==> config.mk <==
export PLATFORM = asap7
export DESIGN_NAME = mod_dest_rx
export DESIGN_NICKNAME = d
export VERILOG_FILES = /design/src/rtl/mod_dest_rx.sv
export SDC_FILE = /design/constraint.sdc
export NUM_CORES = 1
export LEC_CHECK = 0
export BUFFER_PORTS_ARGS = -buffer_cell BUFx2_ASAP7_75t_R
export CAP_MARGIN = 0
export CORE_MARGIN = 1
export CORE_UTILIZATION = 44
export CORNER = BC
export CTS_BUF_LIST = BUFx8_ASAP7_75t_R
export DETAILED_ROUTE_END_ITERATION = 7
export PLACE_DENSITY = 0.64
export SKIP_LAST_GASP = 1
export SYNTH_ARGS = -nofsm -noshare
export SYNTH_HDL_FRONTEND = slang
export SYNTH_SLANG_ARGS = --single-unit
==> constraint.sdc <==
# times in ps, capacitances in fF
create_clock -name clk -period 260 [get_ports clk]
set_input_delay 26 -clock clk [delete_from_list [all_inputs] [get_ports clk]]
set_output_delay 26 -clock clk [all_outputs]
set_load 1 [all_outputs]
==> src/rtl/mod_dest_rx.sv <==
// Serial link receiver: frames start/data/even-parity/stop bits into WIDTH-bit words
// and queues good words in a DEPTH-entry FIFO behind a valid/ready interface.
module mod_dest_rx #(
    parameter int WIDTH = 8,
    parameter int DEPTH = 4
) (
    input  logic                       clk,
    input  logic                       rst,
    input  logic                       bit_in,
    input  logic                       bit_vld,
    output logic [WIDTH-1:0]           dout,
    output logic                       dout_vld,
    input  logic                       dout_rdy,
    output logic                       par_err,
    output logic                       frame_err,
    output logic                       ovf,
    input  logic                       ovf_clr,
    output logic [$clog2(DEPTH):0]     count
);
    localparam int CW = $clog2(WIDTH);
    localparam int AW = $clog2(DEPTH);

    typedef enum logic [1:0] {IDLE, DATA, PAR, STOP} state_t;

    state_t           state, state_nxt;
    logic [CW-1:0]    cnt;
    logic [WIDTH-1:0] shreg;
    logic             par_bit;
    logic             stop_smp, par_bad, push_req, push, pop, full;

    logic [WIDTH-1:0] mem [DEPTH];
    logic [AW-1:0]    wr_ptr, rd_ptr;

    always_comb begin
        state_nxt = state;
        if (bit_vld) begin
            case (state)
                IDLE:    if (bit_in) state_nxt = DATA;
                DATA:    if (cnt == CW'(WIDTH - 1)) state_nxt = PAR;
                PAR:     state_nxt = STOP;
                default: state_nxt = IDLE;
            endcase
        end
    end

    // The stop bit is judged on the same edge it is sampled, so error pulses and
    // the push land one cycle after the stop bit.
    assign stop_smp = bit_vld && (state == STOP);
    assign par_bad  = par_bit != (^shreg);
    assign push_req = stop_smp && !par_bad && !bit_in;

    always_ff @(posedge clk) begin
        if (rst) begin
            state     <= IDLE;
            cnt       <= '0;
            shreg     <= '0;
            par_bit   <= 1'b0;
            par_err   <= 1'b0;
            frame_err <= 1'b0;
        end else begin
            state     <= state_nxt;
            par_err   <= stop_smp && par_bad;
            frame_err <= stop_smp && !par_bad && bit_in;
            if (bit_vld) begin
                case (state)
                    IDLE: cnt <= '0;
                    DATA: begin
                        shreg[cnt] <= bit_in;
                        if (cnt != CW'(WIDTH - 1)) cnt <= cnt + CW'(1);
                    end
                    PAR:  par_bit <= bit_in;
                    default: ;
                endcase
            end
        end
    end

    assign full     = count == (AW + 1)'(DEPTH);
    assign dout_vld = count != '0;
    assign pop      = dout_vld && dout_rdy;
    // A pop frees the slot this same edge, so a full FIFO still accepts the push.
    assign push     = push_req && (!full || pop);
    assign dout     = mem[rd_ptr];

    always_ff @(posedge clk) begin
        if (rst) begin
            wr_ptr <= '0;
            rd_ptr <= '0;
            count  <= '0;
            ovf    <= 1'b0;
            for (int i = 0; i < DEPTH; i++) mem[i] <= '0;
        end else begin
            if (push) begin
                mem[wr_ptr] <= shreg;
                wr_ptr      <= wr_ptr + AW'(1);
            end
            if (pop) rd_ptr <= rd_ptr + AW'(1);
            case ({push, pop})
                2'b10:   count <= count + (AW + 1)'(1);
                2'b01:   count <= count - (AW + 1)'(1);
                default: ;
            endcase
            if (push_req && !push) ovf <= 1'b1;
            else if (ovf_clr)      ovf <= 1'b0;
        end
    end
endmodule

### After elaboration in Yosys (flattened, before gate mapping)

Memory sizes are Yosys's and may differ from the RTL's. A register that Yosys moved wholly into a read port is not among the register bits.
Cells that the tools add are included.

| storage, ports and cells | value |
|---|---|
| output and inout bits | 15 |
| memories kept | 1 |
| RAM bits | 32 |
| register bits after elaboration | 24 |
| input port bits | 6 |

| operators by class | value |
|---|---|
| add/subtract/negate cells | 5 |
| multiplexer cells | 21 |
| reduce and logical (&&, ||, !) cells | 25 |
| equality and inequality tests | 12 |
| order comparisons | 2 |

Memory list:

| memory | depth | width | rd ports | clocked after memory_dff | write ports | RTL line | RTL |
|---|---|---|---|---|---|---|---|
| mem | 4 | 8 | 1 | 1 | 4 | 31 | `logic [WIDTH-1:0] mem [DEPTH];` |

Operators with widths:

| cell | count |
|---|---|
| $pmux 3 s2 | 2 |
| $mux 2 | 5 |
| $logic_and 1x1->1 | 9 |
| $mux 1 | 9 |
| $bwmux 8 | 1 |
| $mux 8 | 1 |
| $reduce_or 8->1 | 1 |
| $reduce_xor 8->1 | 1 |
| $add 3x1->3 const B | 2 |
| $eq 2x2->1 const B | 3 |
| $eq 3x3->1 const B | 2 |
| $ne 2x2->1 const B | 3 |
| $pmux 2 s3 | 1 |
| $reduce_and 3->1 | 2 |
| $reduce_bool 2->1 | 3 |
| $add 2x1->2 const B | 2 |
| $eq 2x1->1 const B | 2 |
| $logic_not 1->1 | 4 |
| $lt 3x4->1 const B | 1 |
| $reduce_and 2->1 | 2 |
| $demux 1 s3 | 1 |
| $ge 3x1->1 const B | 1 |
| $mux 3 | 1 |
| $ne 3x3->1 const B | 1 |
| 5 further kinds | 5 |

### Longest topological paths before layout

Gate-level depths: netlist of run 1.

| depth | value |
|---|---|
| word-level depth | 11 |
| depth in mapped cells | 9 |
| depth with buffers taken out | 7 |

### Least setup slack after synthesis of run 1

Ideal clock, no wire load.

| path | value |
|---|---|
| kind | flip-flop to flip-flop |
| start point | reg shreg[7] |
| end point | mem mem[3][1] |
| data required time | 249.9 ps |
| stages on the path, launching flop included | 10 |
| arrival time | 229.8 ps |
| slack | 20.1 ps |
| clock period less this slack | 239.9 ps |
| library setup time | 10.1 ps |
| cell sequence | DFFHQNx1 -> BUFx3 -> XNOR2x1 -> XNOR2x2 -> XNOR2x1 -> XNOR2x2 -> AND5x2 -> BUFx6f -> NAND2x1 -> OA211x2 |

RTL lines:

| item | RTL line | RTL |
|---|---|---|
| start, declared | 27 | `logic [WIDTH-1:0] shreg;` |
| start signal, assigned by index | 68 | `shreg[cnt] <= bit_in;` |
| end, declared | 31 |  |

==> results of run 1 <==
-- per-layer routing --
layer	part of all wire, %	up-vias	global-route usage, %
M1	-	1155	-
M2	45	1467	15.0
M3	45	112	11.3
M4	7.1	26	2.62
M5	2.9	0	2.20
M6	0	0	0
M7	0	-	0
-- cells in the mapped netlist (2+ instances only) --
master	number	area share (%)
OR5x1	2	0.55
OR2x2	5	1.0
AND3x1	6	1.2
OR4x1	4	0.97
AND5x1	3	0.83
BUFx2	23	4.0
XNOR2x2	7	2.7
OAI21x1	28	7.7
NOR2x1	11	2.3
NAND2x1	32	6.6
AO221x1	2	0.69
AOI21x1	5	1.4
INVx1	36	3.7
BUFx3	2	0.41
OA211x2	28	7.7
AND2x2	6	1.2
OA21x2	2	0.48
OR3x1	36	7.4
XNOR2x1	3	1.2
DFFHQNx1	58	40
AO21x1	22	4.6
-- worst min-delay path by stage --
stage	from	endpoint	slack (ps)
6_report	ovf_clr	ovf$_SDFFE_PP0P_	4
2_1_floorplan	ovf_clr	ovf$_SDFFE_PP0P_	33
4_1_cts	ovf_clr	ovf$_SDFFE_PP0P_	3
5_1_grt	ovf_clr	ovf$_SDFFE_PP0P_	3
3_3_place_gp	mem[0][3]$_SDFFCE_PN0P_	mem[0][3]$_SDFFCE_PN0P_	43
3_5_place_dp	mem[0][3]$_SDFFCE_PN0P_	mem[0][3]$_SDFFCE_PN0P_	43
-- critical path: cells and delay by family, from the launching register on --
kind | cells | cell delay (ps)
AND/OR/NAND/NOR | 2 | 72
XOR/XNOR | 4 | 91
flip-flops | 1 | 44
AO/OA/AOI/OAI | 1 | 15
-- registers in the layout (all words and copies together) (netlist names), named ones only --
signal and count:
shreg 8, rd_ptr 2, frame_err 1, cnt 3, par_bit 1, count 3, state 2, mem 32
par_err 1, wr_ptr 2, ovf 1
-- per-stage QoR --
step / instances / util [%] / total power [uW] / area, um2 / hold WS (ps)
floorplan: 329 / - / 436 / 42.3 / 32.5
global placement: 408 / 47.3 / 448 / 45.0 / 42.9
detailed placement: 408 / 47.3 / 449 / 45.0 / 42.8
CTS: 424 / 49.7 / 775 / 47.2 / 3.25
global route: 424 / 49.7 / 790 / 47.2 / 2.97
finish: 424 / 49.7 / 770 / 47.2 / 3.98
-- cell type report --
type	count	area share, %
clock buffers	11	4.08
clock inverters	5	0.710
inverters	36	3.34
multi-input cells	208	45.9
flip-flops and latches	58	35.8
well taps	72	4.45
repair buffers	34	5.68
-- cell families after synthesis --
group	count (synthesis)	synth area share, %
AND/OR/NAND/NOR	108	23.5
AO/OA/AOI/OAI	90	23.9
buffers and inverters	63	8.72
flip-flops	58	40.0
XOR/XNOR	10	3.90
-- power groups by stage --
stage | Clock, uW | Combinational, uW | Sequential, uW
final | 332 | 78.9 | 360
after global routing | 347 | 83.1 | 360
after CTS | 335 | 79.2 | 360
after detailed placement | 0 | 78.8 | 370
after global placement | 0 | 78.3 | 370
after floorplan | 0 | 68.7 | 367
==> metrics.txt, run 1 <==
Residual DRC=0; M2 WL=around 290 um; GRT Total Usage=6.31%; Worst EP required=288 ps; CTS hold repair buffers=0; Routed Antenna Nets=0; IO Port Bufs=20; Crit-path slowest cell=OR4x1; Async S/R FF share, synth=0%; outcome=finished, final reports clean; clock skew=between 1.5 and 2 ps; CTS tree=done; RSZ-0062 raised after global routing=no; DRT iter0 DRCs=77; PD cells=~16000 nW/um2; fill count=between 500 and 600; CP arrival=265 ps; most common cell after layout, fill and taps aside=DFFHQNx1; Die Height=about 12 um; internal power=580 uW; routed wire length=between 600 and 700 um; # Post-CTS Setup Buffers=0; Reg2Reg Setup Slack=23 ps; fin crit period=237 ps; Diodes inserted=0; Core ar.=95.0 um2; Static Leakage=0.0308 uW; net switching power=approximately 190 uW; Reg clk slew, reported paths=11 ps; multi-input combinational cell area=21.7 um2; Post-CTS Resized=0; worst-path fanout max=8; Unique masters post-synth=29; Mean Syn Cell Area=roughly 0.13 um2; most frequent cells in the layout=58 x DFFHQNx1, 36 x INVx1, 36 x OR3x1; synthesized flop and latch total=58; Via-to-Cell Ratio=6.51; crit path capture=mem[1][1]$_SDFFCE_PN0P_; Mapped Nets=approximately 340; final layout net count=around 350; placed wire-length estimate=466 um; Reg power frac=a little under half; final worst slack=23.0 ps; period utilization=roughly nine tenths; post-synthesis sequential area ratio=around 40%; total grt overflow=0; vias in the first global route=2540; vias=2760; # setup viols final=0; Bufs on Longest Clock Path=2; Rows=36; Clock Sinks=between 50 and 60; Worst-Margin Slew=81.4 ps; Clock Power Share=43.1%; Worst Hold Class=input pin to flop; Initial Util=~45%; CP Capture Type=flop; CP Class=flop to flop; Gate power share=10.2%; cells along the critical path=XNOR2x1 -> XNOR2x2 -> XNOR2x1 -> XNOR2x2 -> NAND3x1 -> OR4x1 -> OAI21x1; H-tree Lvls=3; routed len/inst=1.55 um; Area growth, synth to finish=11.7%; Final Hold Fails=0; DIE AREA=roughly 140 um2; startpoint types=flop; worst r2r src=par_bit$_SDFFE_PP0P_; YS warnings=1; cts bufs inserted=9; r2r worst-path depth=7; gpl congestion=between 0.5 and 0.6; setup TNS=0 ps; layout cell share with drive strength beyond 1=~28%; Post-Place Setup Slack=between 20 and 30 ps; Worst Hold Depth=3; Root Driver=BUFx8; # Max-Cap Violations=0; VDD IR-drop max=between 0.004 and 0.005 V; Slew HR=74.6%; cell count after synthesis=roughly 330; f_max=approximately 4.2 GHz; M3 WL=approximately 300 um; I/O pin total=21; routed wl M4=47 um; reg2reg end=mem[1][1]$_SDFFCE_PN0P_; Worst-Skew Late Latency=between 30 and 40 ps; critical path's largest stage delay=between 50 and 60 ps; max-slew violation count=0; Most used DFF post-synth=DFFHQNx1; Crit. Startpoint=par_bit$_SDFFE_PP0P_; largest net degree at the start of global routing=36; Seq. cell area=16.9 um2; first drt pass iteration count=4; switching share of power=~25%; Netlist Area Pre-Place=42.3 um2; first-pass GRT wire length=between 1000 and 1500 um; Die X-Extent=about 12 um
No activity file was read; power rests on OpenSTA's default activity.
==> run 2: changes to the inputs <==
- CORE_UTILIZATION: 44 -> 40
- CTS_BUF_LIST: BUFx8_ASAP7_75t_R -> default
- PLACE_DENSITY: 0.64 -> 0.6
==> metrics.txt, run 2 (same netlist as run 1, synthesis figures left out) <==
outcome=finished, final reports clean (unchanged); Reg clk slew, reported paths=23 ps (was 11 ps); Core ar.=102 um2 (was 95.0 um2); RSZ-0062 raised after global routing=no (unchanged); Slew HR=76.4% (was 74.6%); DRT iter0 DRCs=65 (was 77); Via-to-Cell Ratio=6.50 (was 6.51); final layout net count=356 (was 353); routed len/inst=1.59 um (was 1.55 um); # Max-Cap Violations=0 (unchanged); CTS hold repair buffers=2 (was 0); Worst-Skew Late Latency=45 ps (was 39 ps); Util after Layout=46.5% (was 49.7%); # setup viols final=0 (unchanged); Die X-Extent=12.3 um (was 11.8 um); DIE AREA=151 um2 (was 139 um2); fin crit period=240 ps (was 237 ps); first-pass GRT wire length=1130 um (about the same); period utilization=92.1% (was 91.1%); routed wire length=682 um (was 659 um); gpl congestion=0.510 (was 0.529); total grt overflow=0 (unchanged); VDD IR-drop max=0.00482 V (was 0.00456 V); GRT Total Usage=5.67% (was 6.31%); H-tree Lvls=3 (unchanged); Bufs on Longest Clock Path=2 (unchanged); Die Height=12.3 um (was 11.8 um); most common cell after layout, fill and taps aside=DFFHQNx1 (unchanged); Worst EP required=292 ps (was 288 ps); max reg flops=32 (unchanged); fill count=532 (was 513); Rows=37 (was 36); vias=2790 (was 2760); vias in the first global route=2497 (was 2540); Routed Antenna Nets=0 (unchanged); Worst Hold Class=input pin to flop (unchanged); multi-input combinational cell area=21.7 um2 (unchanged); Root Driver=BUFx2 (was BUFx8); most frequent cells in the layout=58 x DFFHQNx1, 36 x INVx1, 36 x OR3x1 (unchanged); IO Port Bufs=20 (unchanged); Post-CTS Resized=0 (unchanged); I/O pin total=21 (unchanged); CTS tree=done (unchanged); setup TNS=0 ps (unchanged); startpoint types=flop (unchanged); Static Leakage=0.0308 uW (about the same); max-slew violation count=0 (unchanged); f_max=4.17 GHz (was 4.22 GHz); Worst-Margin Slew=75.6 ps (was 81.4 ps); first drt pass iteration count=4 (unchanged); Diodes inserted=0 (unchanged); Final Hold Fails=0 (unchanged); Clock Sinks=58 (unchanged); Top Registers=mem x32, shreg x8 (unchanged); Post-Place Setup Slack=24.5 ps (was 25.1 ps); clock skew=4.80 ps (was 1.82 ps); final worst slack=20.4 ps (was 23.0 ps); CP Class=flop to flop (unchanged); worst-path fanout max=8 (unchanged); CP arrival=271 ps (was 265 ps); # Post-CTS Setup Buffers=0 (unchanged); placed wire-length estimate=482 um (was 466 um); layout cell share with drive strength beyond 1=29.0% (was 28.4%); Reg with most FFs=mem (unchanged); PD cells=16100 nW/um2 (was 16300 nW/um2); Initial Util=41.5% (was 44.5%); Area growth, synth to finish=12.0% (was 11.7%); cts bufs inserted=9 (unchanged); CP Capture Type=flop (unchanged); Residual DRC=0 (unchanged); Seq. cell area=16.9 um2 (unchanged); largest net degree at the start of global routing=33 (was 36)
==> run 2: layer usage <==
metal  wire length [um]  track usage, %
M7                    0               0
M6                    0               0
M5                   16            1.65
M4                   44            2.45
M3                  315            10.6
M2                  305            13.2
==> run 2: worst max-delay path, cell delays in order (launching register included) <==
cell      delay (ps)
DFFHQNx1          47
XNOR2x1           20
XNOR2x2           28
XNOR2x1           15
XNOR2x2           27
NAND3x1           18
OR4x1             54
OAI21x1           15
==> run 2: where the power goes <==
group	total (uW)	leakage [uW]	switching, uW	internal, uW
logic	79.8	0.0195	47.4	32.4
clock network	328	0.00180	130	198
registers	356	0.00956	9.26	347
==> run 2: cell type report <==
type	instances	area share (%)
clock buffers	15	4.37
clock inverters	1	0.154
inverters	36	3.32
multi-input cells	208	45.8
flip-flops and latches	58	35.7
well taps	74	4.56
repair buffers	37	6.12
==> run 2: path summary, 6_finish.rpt <==
check	slack, ps	endpoint	cells after the start	from
max	20	mem[0][3]$_SDFFCE_PN0P_	7	par_bit$_SDFFE_PP0P_
min reg2reg	43	mem[0][4]$_SDFFCE_PN0P_	2	mem[0][4]$_SDFFCE_PN0P_
max reg2reg	20	mem[0][3]$_SDFFCE_PN0P_	7	par_bit$_SDFFE_PP0P_
min	5	state[1]$_SDFFE_PP0P_	3	bit_vld
==> run 2: per-stage QoR <==
step | hold WS [ps] | total power (uW) | cells | instance area [um2]
floorplan | 32.5 | 436 | 329 | 42.3
global placement | 42.7 | 449 | 410 | 45.0
detailed placement | 42.7 | 449 | 410 | 45.0
CTS | 0.657 | 769 | 428 | 47.3
global route | 2.79 | 783 | 429 | 47.4
finish | 4.91 | 764 | 429 | 47.4
==> run 3: changes to the inputs <==
- CORE_UTILIZATION: 40 -> 58
- PLACE_DENSITY: 0.6 -> 0.8
- REMOVE_ABC_BUFFERS: default -> 1
==> metrics.txt, run 3 (same netlist as run 1, synthesis figures left out) <==
DRT iter0 DRCs=36 (was 65); routed wire length=682 um (unchanged); Initial Util=59.6% (was 41.5%); CP Capture Type=flop (unchanged); outcome=finished, final reports clean (unchanged); Reg clk slew, reported paths=21 ps (was 23 ps); most common cell after layout, fill and taps aside=DFFHQNx1 (unchanged); period utilization=93.2% (was 92.1%); # Max-Cap Violations=0 (unchanged); HP Start=rst (was bit_vld); GRT Total Usage=8.03% (was 5.67%); Root Driver=BUFx2 (unchanged); worst r2r src=par_bit$_SDFFE_PP0P_ (unchanged); Area growth, synth to finish=9.17% (was 12.0%); H-tree Lvls=3 (unchanged); Die Height=10.5 um (was 12.3 um); VDD IR-drop max=0.00392 V (was 0.00482 V); layout cell share with drive strength beyond 1=28.2% (was 29.0%); CTS tree=done (unchanged); gpl congestion=0.534 (was 0.510); Core ar.=71.0 um2 (was 102 um2); first-pass GRT wire length=1160 um (was 1130 um); fill count=402 (was 532); total power=673 uW (was 764 uW); setup TNS=0 ps (unchanged); Diodes inserted=0 (unchanged); Slew HR=76.6% (was 76.4%); Util after Layout=65.1% (was 46.5%); Residual DRC=0 (unchanged); total grt overflow=0 (unchanged); Worst-Margin Slew=75.0 ps (was 75.6 ps); Die X-Extent=10.5 um (was 12.3 um); Bufs on Longest Clock Path=2 (unchanged); PD cells=14600 nW/um2 (was 16100 nW/um2); final layout net count=354 (was 356); RSZ-0062 raised after global routing=no (unchanged); placed wire-length estimate=491 um (was 482 um); CP arrival=273 ps (was 271 ps); most frequent cells in the layout=58 x DFFHQNx1, 36 x INVx1, 36 x OR3x1 (unchanged); worst-path fanout max=8 (unchanged); DIE AREA=111 um2 (was 151 um2); Clock Sinks=58 (unchanged); f_max=4.13 GHz (was 4.17 GHz); startpoint types=flop (unchanged); critical path's largest stage delay=55 ps (was 54 ps); fin crit period=242 ps (was 240 ps); Crit-path slowest cell=OR4x1 (unchanged); # setup viols final=0 (unchanged); clock skew=3.39 ps (was 4.80 ps); max reg flops=32 (unchanged); vias=2876 (was 2790); Post-CTS Resized=0 (unchanged); Via-to-Cell Ratio=6.96 (was 6.50); CP Buf/Inv Count=0 (unchanged); Worst EP required=291 ps (was 292 ps); delay-heaviest family, CP=XOR/XNOR gates (unchanged); Static Leakage=0.0300 uW (was 0.0308 uW); Reg with most FFs=mem (unchanged); cells along the critical path=XNOR2x1 -> XNOR2x2 -> XNOR2x1 -> XNOR2x2 -> NAND3x1 -> OR4x1 -> OAI21x1 (unchanged); I/O pin total=21 (unchanged); Worst Hold Class=input pin to flop (unchanged); vias in the first global route=2701 (was 2497); Crit. Startpoint=par_bit$_SDFFE_PP0P_ (unchanged); Top Registers=mem x32, shreg x8 (unchanged); Routed Antenna Nets=0 (unchanged); max-slew violation count=0 (unchanged); IO Port Bufs=20 (unchanged); Final Hold Fails=0 (unchanged); routed len/inst=1.65 um (was 1.59 um); CP Class=flop to flop (unchanged); Rows=31 (was 37); largest net degree at the start of global routing=33 (unchanged); cts bufs inserted=9 (unchanged); first drt pass iteration count=4 (unchanged); Worst-Skew Late Latency=44 ps (was 45 ps)
run 3: repair_timing:
action | CTS | global route
setup buffers | 0 | 0
hold buffers | 1 | 0
endpoints found under the hold margin | 1 | 0
run 3: report_power, final:
| group | switching [uW] | leakage, uW | internal (uW) |
|---|---|---|---|
| combinational | 47.4 | 0.0194 | 31.9 |
| clock | 120 | 0.00107 | 118 |
| sequential | 9.44 | 0.00956 | 347 |
run 3: worst paths after layout:
kind / end / slack [ps] / depth (start not counted)
setup / recovery: mem[0][4]$_SDFFCE_PN0P_ / 18 / 7
hold / removal: count[2]$_SDFFE_PP0P_ / 5 / 2
setup reg to reg: mem[0][4]$_SDFFCE_PN0P_ / 18 / 7
hold reg to reg: mem[0][6]$_SDFFCE_PN0P_ / 44 / 2
run 3: per-layer routing:
metal	routed length, um	vias to the layer above	track usage (%)	part of all wire [%]
M1	-	1154	-	-
M2	259	1561	17.2	38
M3	348	135	16.5	51
M4	54	26	2.52	7.9
M5	20	0	2.74	2.9
M6	0	0	0	0
M7	0	-	0	0
run 3: per-stage QoR:
stage | std cells | worst slack [ps] | cell area, um2 | hold WS (ps)
2_1_floorplan | 302 | 1.08 | 40.2 | 20.7
3_3_place_gp | 398 | 25.7 | 44.7 | 42.7
3_5_place_dp | 398 | 22.5 | 44.7 | 43.0
4_1_cts | 413 | 18.9 | 46.2 | 4.16
5_1_grt | 413 | 13.1 | 46.2 | 2.56
6_report | 413 | 17.7 | 46.2 | 5.08
run 3: final cells by class:
class                           count  area, um2  area share [%]
Multi-Input combinational cell    208       21.7            47.0
Sequential cell                    58       16.9            36.6
Timing Repair Buffer               35       2.76            5.97
Tap cell                           62       1.81            3.92
Inverter                           36       1.57            3.41
Clock buffer                       13       1.36            2.94
Clock inverter                      1     0.0729           0.158
